<file path="src/rtl/calc_sched.sv">
// calc_sched: a command FIFO feeding a three-state scheduler (IDLE/EXEC/WB)
// that drives an external combinational ALU and maintains a 16-bit
// accumulator.
//
// Build option: define CALC_SCHED_SAT_EN to enable signed saturation of the
// accumulator write-back and the sticky ovf flag. Without it the result is
// truncated to 16 bits and ovf is constant 0.
//
// Handshake: a command transfers on a rising clk edge where cmd_valid and
// cmd_ready are both high. cmd_ready depends only on FIFO occupancy and
// flush (never on cmd_valid or on a same-cycle pop), so a full FIFO refuses
// a command even in a cycle where an entry is being popped.
//
// dbg_state exposes the scheduler state (0 = IDLE, 1 = EXEC, 2 = WB).
module calc_sched #(
   parameter int FIFO_DEPTH = 4
) (
   input  logic                          clk,
   input  logic                          rst_n,
   input  logic                          cmd_valid,
   output logic                          cmd_ready,
   input  logic [3:0]                    cmd_op,
   input  logic [15:0]                   cmd_data,
   input  logic                          cmd_clr,
   input  logic                          flush,
   output logic [3:0]                    alu_op,
   output logic [31:0]                   alu_a,
   output logic [31:0]                   alu_b,
   input  logic [31:0]                   alu_result,
   output logic [15:0]                   acc,
   output logic                          busy,
   output logic                          done,
   output logic                          zero_flag,
   output logic                          ovf,
   output logic [$clog2(FIFO_DEPTH):0]   fifo_count,
   output logic [1:0]                    dbg_state
);

   localparam int AW = $clog2(FIFO_DEPTH);
   localparam int CW = AW + 1;
   localparam logic [CW-1:0] DEPTH_C = CW'(FIFO_DEPTH);

   typedef enum logic [1:0] {
      IDLE = 2'd0,
      EXEC = 2'd1,
      WB   = 2'd2
   } state_t;

   // FIFO storage and bookkeeping
   logic [3:0]    op_mem   [FIFO_DEPTH];
   logic [15:0]   data_mem [FIFO_DEPTH];
   logic          clr_mem  [FIFO_DEPTH];

   logic [AW-1:0] wr_ptr_q, wr_ptr_d;
   logic [AW-1:0] rd_ptr_q, rd_ptr_d;
   logic [CW-1:0] count_q, count_d;

   // Scheduler state and in-flight command
   state_t        state_q, state_d;
   logic [3:0]    cur_op_q;
   logic [15:0]   cur_data_q;
   logic          cur_clr_q;
   logic [31:0]   res_q;
   logic [15:0]   acc_q, acc_d;

   logic          push;
   logic          pop;
   logic          fifo_empty;

   assign fifo_empty = (count_q == '0);
   assign cmd_ready  = (count_q < DEPTH_C) && !flush;
   assign push       = cmd_valid && cmd_ready;
   // A flush discards every queued entry, including the head that would
   // otherwise be popped this cycle; only the command already in flight
   // survives.
   assign pop        = (state_q == IDLE) && !fifo_empty && !flush;

   // Write an accepted command into the slot at the write pointer.
   always_ff @(posedge clk) begin
      if (push) begin
         op_mem[wr_ptr_q]   <= cmd_op;
         data_mem[wr_ptr_q] <= cmd_data;
         clr_mem[wr_ptr_q]  <= cmd_clr;
      end
   end

   // Next pointer/occupancy values; pointers wrap naturally at FIFO_DEPTH.
   always_comb begin
      wr_ptr_d = wr_ptr_q;
      rd_ptr_d = rd_ptr_q;
      count_d  = count_q;
      if (flush) begin
         rd_ptr_d = wr_ptr_q;
         count_d  = '0;
      end else begin
         if (push) wr_ptr_d = wr_ptr_q + AW'(1);
         if (pop)  rd_ptr_d = rd_ptr_q + AW'(1);
         unique case ({push, pop})
            2'b10:   count_d = count_q + CW'(1);
            2'b01:   count_d = count_q - CW'(1);
            default: count_d = count_q;
         endcase
      end
   end

   // FIFO pointer and occupancy registers.
   always_ff @(posedge clk or negedge rst_n) begin
      if (!rst_n) begin
         wr_ptr_q <= '0;
         rd_ptr_q <= '0;
         count_q  <= '0;
      end else begin
         wr_ptr_q <= wr_ptr_d;
         rd_ptr_q <= rd_ptr_d;
         count_q  <= count_d;
      end
   end

   // Scheduler state register.
   always_ff @(posedge clk or negedge rst_n) begin
      if (!rst_n) state_q <= IDLE;
      else        state_q <= state_d;
   end

   // Scheduler next-state: one command takes exactly three cycles.
   always_comb begin
      state_d = state_q;
      unique case (state_q)
         IDLE:    if (pop) state_d = EXEC;
         EXEC:    state_d = WB;
         WB:      state_d = IDLE;
         default: state_d = IDLE;
      endcase
   end

   // Scheduler outputs: done marks the write-back cycle of each command.
   always_comb begin
      done = 1'b0;
      busy = 1'b0;
      unique case (state_q)
         IDLE:    busy = !fifo_empty;
         EXEC:    busy = 1'b1;
         WB:      begin busy = 1'b1; done = 1'b1; end
         default: busy = 1'b0;
      endcase
   end

   // Latch the head command when it leaves the FIFO; held until the next pop.
   always_ff @(posedge clk or negedge rst_n) begin
      if (!rst_n) begin
         cur_op_q   <= '0;
         cur_data_q <= '0;
         cur_clr_q  <= 1'b0;
      end else if (pop) begin
         cur_op_q   <= op_mem[rd_ptr_q];
         cur_data_q <= data_mem[rd_ptr_q];
         cur_clr_q  <= clr_mem[rd_ptr_q];
      end
   end

   // Capture the ALU result in EXEC; a clear command forces a zero result.
   always_ff @(posedge clk or negedge rst_n) begin
      if (!rst_n)                 res_q <= '0;
      else if (state_q == EXEC)   res_q <= cur_clr_q ? 32'd0 : alu_result;
   end

`ifdef CALC_SCHED_SAT_EN
   logic ovf_q, ovf_d;

   // Write-back with signed saturation; clear commands also reset ovf.
   always_comb begin
      acc_d = acc_q;
      ovf_d = ovf_q;
      if (state_q == WB) begin
         if (cur_clr_q) begin
            acc_d = '0;
            ovf_d = 1'b0;
         end else if ($signed(res_q) > 32'sd32767) begin
            acc_d = 16'h7FFF;
            ovf_d = 1'b1;
         end else if ($signed(res_q) < -32'sd32768) begin
            acc_d = 16'h8000;
            ovf_d = 1'b1;
         end else begin
            acc_d = res_q[15:0];
         end
      end
   end

   // Sticky overflow register.
   always_ff @(posedge clk or negedge rst_n) begin
      if (!rst_n) ovf_q <= 1'b0;
      else        ovf_q <= ovf_d;
   end

   assign ovf = ovf_q;
`else
   // Without saturation the upper result bits carry no information.
   logic unused_res_hi;
   assign unused_res_hi = ^res_q[31:16];

   // Write-back by truncation; a clear command carries a zero result.
   always_comb begin
      acc_d = acc_q;
      if (state_q == WB) acc_d = res_q[15:0];
   end

   assign ovf = 1'b0;
`endif

   // Accumulator register.
   always_ff @(posedge clk or negedge rst_n) begin
      if (!rst_n) acc_q <= '0;
      else        acc_q <= acc_d;
   end

   assign alu_op     = cur_op_q;
   assign alu_a      = {{16{acc_q[15]}}, acc_q};
   assign alu_b      = {{16{cur_data_q[15]}}, cur_data_q};
   assign acc        = acc_q;
   assign zero_flag  = (acc_q == '0);
   assign fifo_count = count_q;
   assign dbg_state  = state_q;

endmodule

</file>
<file path="config.mk">
export PLATFORM = asap7
export DESIGN_NAME = calc_sched
export DESIGN_NICKNAME = d
export VERILOG_FILES = /design/src/rtl/calc_sched.sv
export SDC_FILE = /design/constraint.sdc
export NUM_CORES = 1
export LEC_CHECK = 0
export BUFFER_PORTS_ARGS = -buffer_cell BUFx2_ASAP7_75t_R
export CAP_MARGIN = 30
export CORE_MARGIN = 1.5
export CORE_UTILIZATION = 30
export CORNER = BC
export DETAILED_ROUTE_END_ITERATION = 10
export MAX_ROUTING_LAYER = M5
export PLACE_DENSITY = 0.61
export SLEW_MARGIN = 20
export SYNTH_ARGS = -nofsm -noshare
export SYNTH_HDL_FRONTEND = slang
export SYNTH_SLANG_ARGS = --single-unit
</file>
<file path="constraint.sdc">
# times in ps, capacitances in fF
create_clock -name clk -period 590 [get_ports clk]
set_input_delay 177 -clock clk [delete_from_list [all_inputs] [get_ports clk]]
set_output_delay 177 -clock clk [all_outputs]
set_load 2 [all_outputs]
</file>
<file path="asap7_excerpts/config.mk">
# From asap7/config.mk (excerpt)
# The design's config.mk overrides what is set with ?=.
export DONT_USE_CELLS          = *x1p*_ASAP7* *xp*_ASAP7*
export DONT_USE_CELLS          += SDF* ICG*
export MIN_ROUTING_LAYER       ?= M2
export MIN_CLK_ROUTING_LAYER   ?= M4
export MAX_ROUTING_LAYER       ?= M7
</file>
<file path="asap7_excerpts/tech.lef">
# From asap7/lef/asap7_tech_1x_201209.lef (excerpt)
LAYER M2
  TYPE ROUTING ;
  DIRECTION HORIZONTAL ;
  WIDTH 0.018 ;
  PITCH 0.045 0.036 ;
END M2
LAYER M3
  TYPE ROUTING ;
  DIRECTION VERTICAL ;
  PITCH 0.036 ;
  WIDTH 0.018 ;
END M3
LAYER M4
  TYPE ROUTING ;
  DIRECTION HORIZONTAL ;
  PITCH 0.048 ;
  WIDTH 0.024 ;
END M4
LAYER M5
  TYPE ROUTING ;
  DIRECTION VERTICAL ;
  PITCH 0.048 ;
  WIDTH 0.024 ;
END M5
LAYER M6
  TYPE ROUTING ;
  DIRECTION HORIZONTAL ;
  PITCH 0.064 ;
  WIDTH 0.032 ;
END M6
LAYER M7
  TYPE ROUTING ;
  DIRECTION VERTICAL ;
  PITCH 0.064 ;
  WIDTH 0.032 ;
  TYPE ROUTING ;
  DIRECTION VERTICAL ;
END M7
# From asap7/lef/asap7sc7p5t_28_R_1x_220121a.lef (excerpt)
SITE asap7sc7p5t
  CLASS CORE ;
  SIZE 0.054 BY 0.270 ;
END asap7sc7p5t
</file>
<file path="asap7_excerpts/setRC.tcl">
# From asap7/setRC.tcl (excerpt)
# Resistance in kohm and capacitance in fF, per um of wire. Final timing uses extracted values instead.
set_layer_rc -layer M2 -resistance 4.62311E-02 -capacitance 1.84542E-01
set_layer_rc -layer M3 -resistance 3.63251E-02 -capacitance 1.53955E-01
set_layer_rc -layer M4 -resistance 2.03083E-02 -capacitance 1.89434E-01
set_layer_rc -layer M5 -resistance 1.93005E-02 -capacitance 1.71593E-01
set_layer_rc -layer M6 -resistance 1.18619E-02 -capacitance 1.76146E-01
set_layer_rc -layer M7 -resistance 1.25311E-02 -capacitance 1.47030E-01
set_wire_rc -signal -resistance 3.23151E-02 -capacitance 1.73323E-01
set_wire_rc -clock -resistance 5.13971E-02 -capacitance 1.44549E-01
</file>
<file path="asap7_excerpts/cells.lib">
/* Excerpt of the cell library that the flow read, with its values unchanged. Cells: for some kinds
   of gate, the type with the most total area after synthesis (run 1). Some cells of the worst setup
   path after layout (run 1) are included. Some of that path's arcs have their delay table, in full.
   Further tables are examples, with their first few index points only. Units and nominal
   conditions, the same in each file, are given once. Other cells, attributes and tables are
   omitted. */
/* asap7/lib/NLDM/asap7sc7p5t_INVBUF_RVT_FF_nldm_220122.lib.gz */
library (asap7sc7p5t_INVBUF_RVT_FF_nldm_211120) {
  delay_model : table_lookup;
  capacitive_load_unit (1,ff);
  leakage_power_unit : "1pW";
  time_unit : "1ps";
  voltage_unit : "1V";
  input_threshold_pct_fall : 50;
  input_threshold_pct_rise : 50;
  nom_temperature : 0;
  nom_voltage : 0.77;
  output_threshold_pct_fall : 50;
  output_threshold_pct_rise : 50;
  slew_lower_threshold_pct_fall : 10;
  slew_lower_threshold_pct_rise : 10;
  slew_upper_threshold_pct_fall : 90;
  slew_upper_threshold_pct_rise : 90;
  operating_conditions (PVT_0P77V_0C) {
    process : 1;
    temperature : 0;
    voltage : 0.77;
  }
  lu_table_template (delay_template_7x7_x1) {
    variable_1 : input_net_transition;
    variable_2 : total_output_net_capacitance;
  }
  cell (BUFx2_ASAP7_75t_R) {
    area : 0.0729;
    leakage_power () {
      value : 86.9786;
    }
    pin (Y) {
      direction : output;
      function : "A";
    }
    pin (A) {
      direction : input;
      capacitance : 0.577042;
    }
  }
  cell (INVx2_ASAP7_75t_R) {
    area : 0.05832;
    pin (Y) {
      direction : output;
      function : "!A";
      timing () {
        related_pin : "A";
        timing_sense : negative_unate;
        timing_type : combinational;
        cell_fall (delay_template_7x7_x1) {
          index_1 ("5, 10, 20, 40, 80, 160, 320");
          index_2 ("1.44, 2.88, 5.76, 11.52, 23.04, 46.08, 92.16");
          values ( \
            "4.47426, 6.20442, 9.5891, 16.3103, 29.6125, 56.3383, 109.688", \
            "5.5889, 7.70026, 11.1566, 17.8942, 31.1912, 57.9566, 111.218", \
            "7.02784, 9.84565, 14.151, 21.0103, 34.3626, 60.9401, 114.352", \
            "8.81972, 12.6278, 18.3764, 26.9845, 40.8532, 67.3162, 120.692", \
            "10.8972, 15.9492, 23.5895, 35.3561, 52.8341, 80.2448, 133.61", \
            "13.0908, 19.7824, 30.0078, 45.5245, 69.041, 104.484, 160.105", \
            "14.6247, 23.7224, 37.5652, 58.4144, 90.0868, 136.842, 207.862" \
          );
        }
      }
    }
    pin (A) {
      direction : input;
      capacitance : 1.32045;
    }
  }
}
/* asap7/lib/NLDM/asap7sc7p5t_OA_RVT_FF_nldm_211120.lib.gz */
library (asap7sc7p5t_OA_RVT_FF_nldm_211120) {
  power_lut_template (power_template_7x7_x1) {
    variable_1 : input_transition_time;
    variable_2 : total_output_net_capacitance;
  }
  cell (OA21x2_ASAP7_75t_R) {
    area : 0.10206;
    leakage_power () {
      value : 118.393;
    }
    pin (Y) {
      direction : output;
      function : "(A1 * B) + (A2 * B)";
      internal_power () {
        related_pin : "B";
        when : "(!A1 * A2)";
        rise_power (power_template_7x7_x1) {
          index_1 ("5, 10, 20");
          index_2 ("1.44, 2.88");
          values ( \
            "0.2211, 0.231332", \
            "0.215092, 0.224645", \
            "0.210249, 0.217085" \
          );
        }
      }
    }
    pin (A1) {
      direction : input;
      capacitance : 0.618357;
    }
    pin (A2) {
      direction : input;
      capacitance : 0.64849;
    }
    pin (B) {
      direction : input;
      capacitance : 0.636321;
    }
  }
}
/* asap7/lib/NLDM/asap7sc7p5t_SIMPLE_RVT_FF_nldm_211120.lib.gz */
library (asap7sc7p5t_SIMPLE_RVT_FF_nldm_250407) {
  lu_table_template (delay_template_7x7) {
    variable_1 : input_net_transition;
    variable_2 : total_output_net_capacitance;
  }
  cell (NAND2x1_ASAP7_75t_R) {
    area : 0.08748;
    cell_leakage_power : 73.0228;
    leakage_power () {
      value : 73.0228;
    }
    pin (Y) {
      direction : output;
      function : "(!A) + (!B)";
    }
    pin (A) {
      direction : input;
      capacitance : 1.07898;
    }
    pin (B) {
      direction : input;
      capacitance : 1.08055;
    }
  }
  cell (OR3x1_ASAP7_75t_R) {
    area : 0.08748;
    pin (Y) {
      direction : output;
      function : "(A) + (B) + (C)";
      timing () {
        related_pin : "C";
        timing_sense : positive_unate;
        timing_type : combinational;
        cell_fall (delay_template_7x7) {
          index_1 ("5, 10, 20, 40, 80, 160, 320");
          index_2 ("0.72, 1.44, 2.88, 5.76, 11.52, 23.04, 46.08");
          values ( \
            "19.7481, 22.3152, 26.5745, 33.9556, 47.627, 74.3527, 127.546", \
            "20.6325, 23.1986, 27.4568, 34.8433, 48.5186, 75.2448, 128.466", \
            "22.3352, 24.8895, 29.1497, 36.5426, 50.231, 76.9363, 130.167", \
            "24.8863, 27.5249, 31.9081, 39.4055, 53.1461, 79.8719, 133.097", \
            "28.8688, 31.6153, 36.1276, 43.787, 57.6517, 84.5071, 137.781", \
            "35.5537, 38.5003, 43.2339, 51.0964, 65.1403, 92.0723, 145.468", \
            "46.9844, 50.262, 55.4162, 63.687, 78.1133, 105.19, 158.615" \
          );
        }
      }
    }
    pin (A) {
      direction : input;
      capacitance : 0.653695;
    }
    pin (B) {
      direction : input;
      capacitance : 0.613187;
    }
    pin (C) {
      direction : input;
      capacitance : 0.646268;
    }
  }
}
/* asap7/lib/NLDM/asap7sc7p5t_SEQ_RVT_FF_nldm_220123.lib */
library (asap7sc7p5t_SEQ_RVT_FF_nldm_220123) {
  lu_table_template (delay_template_7x7) {
    variable_1 : input_net_transition;
    variable_2 : total_output_net_capacitance;
  }
  power_lut_template (passive_power_template_7x1) {
    variable_1 : input_transition_time;
  }
  cell (DFFASRHQNx1_ASAP7_75t_R) {
    area : 0.37908;
    pin (QN) {
      direction : output;
      function : "IQN";
      timing () {
        related_pin : "CLK";
        timing_sense : non_unate;
        timing_type : rising_edge;
        cell_rise (delay_template_7x7) {
          index_1 ("5, 10, 20, 40, 80, 160, 320");
          index_2 ("0.72, 1.44, 2.88, 5.76, 11.52, 23.04, 46.08");
          values ( \
            "36.9439, 40.4758, 46.3054, 55.9834, 72.4464, 103.23, 163.707", \
            "38.459, 42.001, 47.8334, 57.5094, 74.0094, 104.727, 165.441", \
            "41.1668, 44.7092, 50.5411, 60.2201, 76.7139, 107.432, 168.159", \
            "45.1073, 48.6359, 54.4694, 64.1477, 80.6348, 111.372, 172.001", \
            "50.24, 53.786, 59.6159, 69.2883, 85.7843, 116.456, 177.253", \
            "56.9003, 60.432, 66.263, 75.9417, 92.3965, 123.158, 183.723", \
            "64.9872, 68.507, 74.3301, 83.9773, 100.474, 131.281, 191.669" \
          );
        }
      }
    }
    pin (CLK) {
      direction : input;
      capacitance : 0.503152;
    }
    pin (D) {
      direction : input;
      capacitance : 0.623429;
    }
    pin (RESETN) {
      direction : input;
      capacitance : 0.802909;
    }
    pin (SETN) {
      direction : input;
      capacitance : 1.16446;
    }
    ff (IQN,IQNN) {
      clear : "!SETN";
      clocked_on : "CLK";
      next_state : "!D";
      preset : "!RESETN";
    }
  }
  cell (DFFHQNx1_ASAP7_75t_R) {
    area : 0.2916;
    leakage_power () {
      value : 150.698;
    }
    pin (QN) {
      direction : output;
      function : "IQN";
    }
    pin (CLK) {
      direction : input;
      capacitance : 0.52201;
      internal_power () {
        when : "(!D * !QN)";
        fall_power (passive_power_template_7x1) {
          index_1 ("5, 10, 20");
          values ( \
            "0.729938, 0.724046, 0.718802" \
          );
        }
      }
    }
    pin (D) {
      direction : input;
      capacitance : 0.62135;
    }
    ff (IQN,IQNN) {
      clocked_on : "CLK";
      next_state : "!D";
    }
  }
}
</file>
Cells and area after synthesis (run 1), for the excerpt's cell types
- instances and area (cell type ; count ; area of all instances (µm²)):
    DFFHQNx1 ; 84 ; 24.494
    DFFASRHQNx1 ; 62 ; 23.503
    OA21x2 ; 79 ; 8.063
    NAND2x1 ; 85 ; 7.436
    BUFx2 ; 74 ; 5.395
    OR3x1 ; 42 ; 3.674
    INVx2 ; 4 ; 0.233
    other types (21) ; 325 ; 26.667
    total ; 755 ; 99.465

Cell delays on the worst setup path of the routed design (run 1)
Loads are pin plus wire capacitance. Wire resistance can move a delay away from a plain table lookup.
- path type: reg-to-output
- clock arrival at the launching flip-flop: 63.3 ps
- arcs (cell type ; timing arc ; transitions ; input wire delay (ps) ; input transition (ps) ; output load (fF) ; arc delay (ps)):
    DFFASRHQNx1 ; CLK -> QN ; rise -> rise ; 0.0 ; 11.7 ; 4.33 ; 53.0
    INVx2 ; A -> Y ; rise -> fall ; 0.2 ; 36.9 ; 15.69 ; 29.1
    NAND2x2 ; B -> Y ; fall -> rise ; 4.7 ; 50.3 ; 13.90 ; 37.3
    INVx2 ; A -> Y ; rise -> fall ; 3.1 ; 54.4 ; 13.85 ; 31.9
    OR3x1 ; C -> Y ; fall -> fall ; 0.9 ; 47.5 ; 0.62 ; 25.2
    BUFx2 ; A -> Y ; fall -> fall ; 0.0 ; 8.6 ; 2.47 ; 15.9
- arrival time: 265.2 ps
- data required time: 413.0 ps
- setup slack: 147.8 ps

==> results.yml, run 1 <==
synth:
  yosysSeqAreaShare_pct: 48.3
  synth-seq-cells: 146
  yosys.area_share.simple_pct: 20.0
  synth_cells: 755
  synth_cell_types: 28
  syn_avg_cell_area_sq_um: 0.132
  synth_warnings: 1
  syn_area_sq_um: 99.5
  synth-adder-area-share_pct: 0.205
  synth_compound_area_share_pct: 18.6
  synth_comb_area_leader: "simple AND/OR/NAND/NOR gates"
  synthXorXnorAreaFrac_pct: 0.484
cts:
  cts_setup_buffers: 0
  cts.sinks: 146
  clk_pin_slew_ps: 12
  clk-insertion-delay-late_ps: 64
  h-tree-depth: 4
  cts_buffer_depth: 2
  cts_inserted_buffers: 17
  cts_tree: "done"
  cts_hold_buffers: 0
  post_cts_resized: 0
  root_buffer: "BUFx4"
drt:
  vias: 6403
  drtIter0Drc: 135
  vias_per_cell: 6.26
  drtPass1Iterations: 4
  routedWlPerCell_microns: 2.00
  ant_nets: 0
  drt_wl_total_microns: 2050
  post-route-drc-count: 0
placement:
  hpwlAfterDp_microns: 1360
  dp_slack_ps: 157
  placed_area_sq_um: 108
  gp_congestion: 0.579
  io_buffer_count: 133
worst_setup_path:
  critPathMaxFanout: 18
  arrival_ps: 265
  crit_top_cell: "INVx2"
  crit_slowest_cell: "DFFASRHQNx1"
  startpoint_type: "register"
  crit_chain: "INVx2, NAND2x2, INVx2, OR3x1, BUFx2"
  slowest_delay_ps: 53
  worstPathRequired_ps: 413
  setup.worst_path.end_class: "output pin"
  crit_type: "register to output pin"
pwr:
  internal_power_mw: 1.47
  power_leakage_nw: 62.0
  ir_worst_vdd_mv: 3.36
  power_frac_seq_pct: 36.7
  switching_share_pct: 34.5
  pwr-share-clk_pct: 18.2
  cellPowerDensity_nw_per_um2: 19500
  p_comb_share_pct: 45.0
  switchingPower_mw: 0.773
floorplanning:
  die_h_microns: 21.2
  start_util_pct: 30.8
  top_level_ports: 151
  dieArea_sq_um: 450
  core_area_sq_um: 323
  rows: 66
  dieWidth_microns: 21.2
sta:
  finalSetupTns_ps: 0
  hold_viol_final: 0
  setup_viol: 0
  setup_ws_ps: 148
  max_freq_mhz: 2260
  slew_headroom_pct: 43.6
  grt_setup_unrepaired: "false"
  holdWs_ps: 45.2
  post-route-period-util_pct: 74.9
  worst_pin_slew_ps: 180
  finClkSkew_ps: 5.02
  slew_viol_final: 0
  min_period_ps: 442
global_routing:
  grt_max_degree: 87
  grt_pass1_wl_microns: 3160
  grt_remaining_overflow: 0
  grt_usage_pct: 7.20
  grt_pass1_vias: 5729
final_layout:
  area_growth_pct: 15.7
  fin_nets: 936
  drive_above_1_share_pct: 35.1
  multiInputGateArea_sq_um: 39.1
  fill_cells: 1603
  postLayoutCellArea_sq_um: 115
  seqCellArea_sq_um: 48.0
  n_antenna_cell: 0
  post-route-util_pct: 35.6
worst_hold_path:
  worstHoldPathType: "register to register"
flow_run:
  drv_cap: 0
run_status:
  outcome: "finished clean"
[layout by cell type, fill, tap and decap left out, types with 2 or more instances in the layout]
cell type    Yosys  final
BUFx10           0     16
TIEHIx1          1     62
INVx6            0      2
AND2x2           4      4
BUFx24           0      2
OR3x1           42     42
OR4x1            3      3
AO21x1          60     60
AND5x1           2      2
NAND2x1         85     85
INVx4            0      2
NAND2x2          3      3
DFFHQNx1        84     84
BUFx5            0      2
XNOR2x2          3      3
AND5x2           2      2
OA21x2          79     79
OA211x2         43     43
BUFx2           74    134
INVx1          102    102
NOR2x1          44     44
AND4x1           9      9
OR2x2            2      2
DFFASRHQNx1     62     62
BUFx3           17      3
INVx2            4      4
AND3x1          20     20
[critical path: cells and delay by family (launching register included)]
kind                   cells  cell delay [ps]
buffers and inverters      3               77
DFF                        1               53
and+or+nand+nor            2               62
[path summary, 6_finish.rpt]
kind                                      start  depth (start not counted)  slack, ps         endpoint
worst max-delay path               dbg_state[0]                          5        148             busy
worst min register to register  data_mem[1][12]                          2         45  data_mem[1][12]
worst min-delay path            data_mem[1][12]                          2         45  data_mem[1][12]
worst max register to register      rd_ptr_q[1]                          4        315    cur_data_q[3]
max in group asynchronous                 rst_n                          2        413    cur_data_q[4]
min in group asynchronous                 rst_n                          1        121           acc[3]
[synthesized netlist by cell type]
master	count	area share (%)
AND3x2	1	0.10
OR4x1	3	0.31
TIELOx1	1	0.044
NAND2x1	85	7.5
FAx1	1	0.21
AND5x1	2	0.23
DFFASRHQNx1	62	24
OR3x1	42	3.7
OAI22x1	1	0.15
NOR2x1	44	3.9
DFFHQNx1	84	25
OA21x2	79	8.1
BUFx2	74	5.4
OR3x2	1	0.10
AO21x1	60	5.3
XNOR2x2	3	0.48
OA211x2	43	5.0
OR2x2	2	0.18
INVx2	4	0.23
AND3x1	20	1.8
BUFx6f	5	0.73
BUFx3	17	1.5
AND4x1	9	0.92
AND5x2	2	0.59
AND2x2	4	0.35
INVx1	102	4.5
NAND2x2	3	0.44
TIEHIx1	1	0.044
[kinds of logic (layout without fill, tap and decap cells)]
| family | count (synthesis) | count (layout) |
|---|---|---|
| AND/OR/NAND/NOR | 218 | 218 |
| buffers and inverters | 202 | 277 |
| AO/OA/AOI/OAI | 183 | 183 |
| flip-flops | 146 | 146 |
| XOR/XNOR | 3 | 3 |
| other | 2 | 63 |
| adder cells (fa/ha/maj) | 1 | 1 |
[power groups by stage]
stage | clock [mW] | sequential [mW] | combinational, mW
finish | 0.409 | 0.822 | 1.01
global route | 0.426 | 0.834 | 1.07
CTS | 0.414 | 0.825 | 1.02
detailed placement | 0 | 0.835 | 1.01
global placement | 0 | 0.834 | 1.01
floorplan | 0 | 0.807 | 0.905
[cell type report]
class | count | share of cell area, %
tie cells | 63 | 2.40
multi-input cells | 405 | 34.0
well taps | 132 | 3.35
flip-flops and latches | 146 | 41.7
clock buffers | 25 | 4.41
repair buffers | 139 | 9.29
clock inverters | 7 | 0.786
inverters | 106 | 4.08
[sequential cells by signal (all words and copies together), names as in the netlist]
name,cells
rd_ptr_q,2
clr_mem,4
acc,16
fifo_count,3
res_q,16
cur_clr_q,1
dbg_state,2
data_mem,64
op_mem,16
wr_ptr_q,2
cur_data_q,16
alu_op,4
[metrics by stage]
step / std cells / power (mW)
2_1_floorplan: 816 / 1.71
3_5_place_dp: 989 / 1.85
3_3_place_gp: 989 / 1.84
6_report: 1023 / 2.24
5_1_grt: 1023 / 2.33
4_1_cts: 1021 / 2.26
[per-layer routing]
layer | track usage [%] | vias to the layer above | routed length, microns
M4 | 2.87 | 52 | 197
M2 | 13.5 | 3477 | 950
M6 | - | 0 | 0
M3 | 9.43 | 294 | 844
M5 | 1.58 | 0 | 57
M7 | - | - | 0
M1 | - | 2580 | -
No activity file was read; power rests on OpenSTA's default activity.
==> run 2, diff against run 1 <==
--- a/config.mk
+++ b/config.mk
@@ -12,7 +12,7 @@
 export CORNER = BC
 export DETAILED_ROUTE_END_ITERATION = 10
 export MAX_ROUTING_LAYER = M5
-export PLACE_DENSITY = 0.61
+export PLACE_DENSITY = 0.63
 export SLEW_MARGIN = 20
 export SYNTH_ARGS = -nofsm -noshare
 export SYNTH_HDL_FRONTEND = slang
==> constraint.sdc (replaced) <==
# times in ps, capacitances in fF
create_clock -name clk -period 380 [get_ports clk]
set_input_delay 114 -clock clk [delete_from_list [all_inputs] [get_ports clk]]
set_output_delay 114 -clock clk [all_outputs]
set_load 2 [all_outputs]
==> run 2 against run 1 <==
Via count rose by 2.0%. Sequential cell count did not move. Largest power group unchanged. Power rose by 57%. Non-clock buffer count rose by 11. Wire length fell by 1.1%. Highest routed layer unchanged. Clock skew fell by 0.56 ps.
==> results.yml, run 2 (synthesis results as in run 1) <==
run_status:
  outcome: "finished clean"
cts:
  clk_pin_slew_ps: 11
  cts.sinks: 146
  root_buffer: "BUFx4"
  post_cts_resized: 0
  cts_hold_buffers: 0
  clk-insertion-delay-late_ps: 63
  h-tree-depth: 4
  cts_setup_buffers: 0
  cts_inserted_buffers: 17
  cts_buffer_depth: 2
  cts_tree: "done"
final_layout:
  largest-register: "data_mem"
  postLayoutCellArea_sq_um: 116
  layoutNonFillerInstCount: 1034
  layout_common_cells: "BUFx2 (135), INVx1 (102), NAND2x1 (85), DFFHQNx1 (84), OA21x2 (79)"
  post-route-util_pct: 35.9
  largest_register_ffs: 64
  n_antenna_cell: 0
  fin_nets: 947
  final_common_cell: "BUFx2"
  drive_above_1_share_pct: 35.9
  area_growth_pct: 16.6
global_routing:
  grt_pass1_vias: 5876
  grt_remaining_overflow: 0
  grt_max_degree: 63
  grt_usage_pct: 7.20
  grt_pass1_wl_microns: 3210
drt:
  ant_nets: 0
  routedWlPerCell_microns: 1.96
  routed-wl-m4_microns: 210
  drt_wl_total_microns: 2030
  drtIter0Drc: 161
  post-route-drc-count: 0
  vias_per_cell: 6.32
  route.m3.wl_microns: 835
  route.layer.m2.wl_microns: 915
  drtPass1Iterations: 4
  vias: 6534
worst_hold_path:
  hold_start: "data_mem[3][13]"
  worstHoldPathType: "register to register"
  whs_endpoint: "data_mem[3][13]"
  hold_depth: 2
worst_setup_path:
  worst-r2r-setup-slack_ps: 137
  reg2reg_to: "cur_data_q[6]"
  r2r-start: "rd_ptr_q[0]"
  critical_path_buf_inv_count: 3
  setup.worst_path.end_class: "output pin"
  crit_chain: "BUFx3, INVx1, AND2x2, OR3x1, BUFx2"
  critPathMaxFanout: 18
  slowest_delay_ps: 60
  crit_type: "register to output pin"
  critical_path.top_delay_family: "flip-flops"
  startpoint_type: "register"
  reg2regPathDepth: 5
  crit_slowest_cell: "DFFASRHQNx1"
  worstPathRequired_ps: 266
  arrival_ps: 239
pwr:
  power_mw: 3.51
  power_leakage_nw: 63.2
  cellPowerDensity_nw_per_um2: 30300
  ir_worst_vdd_mv: 5.07
sta:
  max_freq_mhz: 2830
  finalSetupTns_ps: 0
  worst_pin_slew_ps: 176
  slew_headroom_pct: 44.9
  setup_viol: 0
  finClkSkew_ps: 4.46
  hold_viol_final: 0
  post-route-period-util_pct: 92.8
  min_period_ps: 353
  grt_setup_unrepaired: "false"
  slew_viol_final: 0
placement:
  hpwlAfterDp_microns: 1410
  io_buffer_count: 133
  gp_congestion: 0.568
  dp.cells: 1001
  placed_area_sq_um: 110
floorplanning:
  core_area_sq_um: 323
  rows: 66
  die_h_microns: 21.2
  start_util_pct: 30.8
  top_level_ports: 151
  dieArea_sq_um: 450
  dieWidth_microns: 21.2
flow_run:
  drv_cap: 0
-- run 2: how the worst max path moves through the flow --
| stage | startpoint | endpoint | slack (ps) | cells after the start |
|---|---|---|---|---|
| after floorplan | flush | cmd_ready | 101 | 3 |
| after global placement | flush | cmd_ready | 71 | 4 |
| after detailed placement | flush | cmd_ready | 72 | 4 |
| after CTS | dbg_state[1] | busy | 21 | 5 |
| after global routing | dbg_state[1] | busy | 15 | 5 |
| final | dbg_state[1] | busy | 27 | 5 |
-- run 2: routing by layer --
| metal | share of wire [%] | track usage [%] | vias up |
|---|---|---|---|
| M2 | 45 | 13.6 | 3564 |
| M7 | 0 | - | - |
| M3 | 41 | 9.44 | 308 |
| M6 | 0 | - | 0 |
| M1 | - | - | 2602 |
| M4 | 10 | 2.64 | 60 |
| M5 | 3.3 | 1.73 | 0 |
-- run 2: power breakdown --
part           internal (mW)  leakage [nW]  switching (mW)
clock network          0.424          5.64           0.233
logic                  0.833          37.9           0.735
registers               1.07          19.7           0.220
-- run 2: cell type report --
class,instances,area [sq um]
clock inverter,3,0.262
inverter,106,4.69
sequential,146,48.0
tap,132,3.85
clock buffer,29,5.76
fill,1592,207
tie,63,2.76
timing repair buffer,150,11.6
multi-input combinational,405,39.1
-- run 2: per-stage QoR --
stage	setup slack (ps)	hold slack, ps
4_1_cts	21.0	45.5
2_1_floorplan	101	44.0
5_1_grt	14.5	46.2
3_3_place_gp	71.1	45.0
6_report	27.2	45.2
3_5_place_dp	71.6	44.7
-- run 2: worst reg2reg max path, stage by stage, from the launching register on --
cell and delay (ps):
DFFASRHQNx1 102, BUFx6f 52, NAND2x1 25, OA211x2 21
OR3x1 12, OA21x2 15
==> run 3, diff against run 2 <==
--- a/config.mk
+++ b/config.mk
@@ -13,6 +13,7 @@
 export DETAILED_ROUTE_END_ITERATION = 10
 export MAX_ROUTING_LAYER = M5
 export PLACE_DENSITY = 0.63
+export RECOVER_POWER = 100
 export SLEW_MARGIN = 20
 export SYNTH_ARGS = -nofsm -noshare
 export SYNTH_HDL_FRONTEND = slang
==> constraint.sdc (replaced) <==
# times in ps, capacitances in fF
create_clock -name clk -period 380 [get_ports clk]
set_input_delay 38 -clock clk [delete_from_list [all_inputs] [get_ports clk]]
set_output_delay 38 -clock clk [all_outputs]
set_load 2 [all_outputs]
==> run 3 against run 2 <==
Global-route usage barely moved. Clock skew fell by 0.45 ps. Non-clock buffer count rose by 30. Design area rose by 2.0%. Fmax rose by 8.7%. Via count rose by 2.8%. Largest power group unchanged. Highest routed layer unchanged.
==> results.yml, run 3 (synthesis results as in run 1) <==
placement:
  hpwlAfterDp_microns: 1350
  io_buffer_count: 133
  gp_congestion: 0.573
  dp_slack_ps: 120
global_routing:
  global_route.usage.m2_pct: 13.6
  grt_pass1_vias: 6016
  grt_max_degree: 87
  gr-usage-m4_pct: 2.31
  grt_remaining_overflow: 0
  top_usage_layer: "M2"
  grt_usage_pct: 7.18
  gr-usage-m3_pct: 9.80
  grt_pass1_wl_microns: 3220
floorplanning:
  die_h_microns: 21.2
  start_util_pct: 30.8
  top_level_ports: 151
  dieWidth_microns: 21.2
  core_area_sq_um: 323
  dieArea_sq_um: 450
  rows: 66
sta:
  finClkSkew_ps: 4.02
  finalSetupTns_ps: 0
  holdWs_ps: 2.97
  hold_viol_final: 0
  worst_pin_slew_ps: 308
  post-route-period-util_pct: 85.4
  grt_setup_unrepaired: "false"
  setup_ws_ps: 55.4
  slew_headroom_pct: 3.81
  slew_viol_final: 0
  setup_viol: 0
  max_freq_mhz: 3080
  min_period_ps: 325
cts:
  cts_buffer_depth: 2
  cts.sinks: 146
  root_buffer: "BUFx4"
  h-tree-depth: 4
  cts_setup_buffers: 0
  cts_inserted_buffers: 17
  cts_tree: "done"
  clk-insertion-delay-late_ps: 63
  clk_pin_slew_ps: 16
drt:
  vias: 6719
  drtPass1Iterations: 3
  routedWlPerCell_microns: 1.93
  post-route-drc-count: 0
  vias_per_cell: 6.31
  drt_wl_total_microns: 2050
  drtIter0Drc: 100
  ant_nets: 0
worst_setup_path:
  arrival_ps: 287
  crit_chain: "BUFx2, NAND2x2, INVx1, OR3x1, BUFx2"
  reg2regPathDepth: 4
  crit_type: "register to output pin"
  critical_path.top_delay_family: "buffers and inverters"
  crit_slowest_cell: "INVx1"
  startpoint_type: "register"
  reg2reg_to: "alu_op[0]"
  cp-startpoint: "dbg_state[1]"
  worstPathRequired_ps: 342
  slowest_delay_ps: 49
  critPathMaxFanout: 18
  worst-r2r-setup-slack_ps: 67
  critical_path_buf_inv_count: 3
  setup.worst_path.end_class: "output pin"
  crit_top_cell: "BUFx2"
  r2r-start: "fifo_count[2]"
final_layout:
  layout_common_cells: "BUFx2 (179), INVx1 (104), NAND2x1 (86), DFFHQNx1 (84), OA21x2 (79)"
  final_common_cell: "BUFx2"
  largest-register: "data_mem"
  post-route-util_pct: 36.6
  n_antenna_cell: 0
  drive_above_1_share_pct: 37.2
  fin_nets: 977
  area_growth_pct: 18.9
  largest_register_ffs: 64
flow_run:
  drv_cap: 0
pwr:
  ir_worst_vdd_mv: 5.05
  cellPowerDensity_nw_per_um2: 29300
  power_leakage_nw: 62.5
worst_hold_path:
  hold_depth: 3
  worstHoldPathType: "input pin to register"
  hold_start: "cmd_data[9]"
  whs_endpoint: "data_mem[0][9]"
run_status:
  outcome: "finished clean"
run 3: through the flow:
step | std cells | area (sq um) | total power [mW]
floorplan | 816 | 102 | 2.66
global route | 1064 | 118 | 3.60
global placement | 990 | 109 | 2.86
detailed placement | 990 | 109 | 2.87
finish | 1064 | 118 | 3.46
CTS | 1059 | 119 | 3.48
run 3: routing by layer:
layer / share of wire (%) / wire [microns] / vias to the layer above
M1: - / - / 2662
M2: 45 / 927 / 3675
M3: 43 / 880 / 332
M4: 9.5 / 194 / 50
M5: 2.4 / 50 / 0
M6: 0 / 0 / 0
M7: 0 / 0 / -
run 3: worst max-delay path by stage:
stage,end,slack [ps],cells after the start
floorplan,fifo_count[1],151,7
global placement,fifo_count[1],120,6
detailed placement,fifo_count[1],120,6
CTS,busy,74,5
global route,busy,40,5
finish,busy,55,5
run 3: timing repair:
action	4_1_cts	5_1_grt
resized for setup	0	0
endpoints found under the hold margin	100	24
hold buffers	37	3
run 3: worst reg2reg max path, delay by kind of cell (launching register included):
family | cells | stage delay [ps]
buf+inv | 1 | 101
compound gates | 1 | 39
simple gates | 2 | 98
flops | 1 | 59
run 3: layout make-up:
| cell class | count | area (sq um) |
|---|---|---|
| clock inverters | 14 | 3.60 |
| inverters | 106 | 4.67 |
| well taps | 132 | 3.85 |
| fillers | 1595 | 205 |
| repair buffers | 180 | 13.2 |
| flip-flops and latches | 146 | 48.0 |
| tie cells | 63 | 2.76 |
| multi-input cells | 405 | 38.6 |
| clock buffers | 18 | 3.60 |
run 3: power breakdown:
part	switching (mW)	internal, mW	total (mW)	leakage [nW]
combinational	0.755	0.838	1.59	37.8
sequential	0.197	1.07	1.26	19.7
clock	0.301	0.307	0.607	5.07
total	1.25	2.21	3.46	62.5
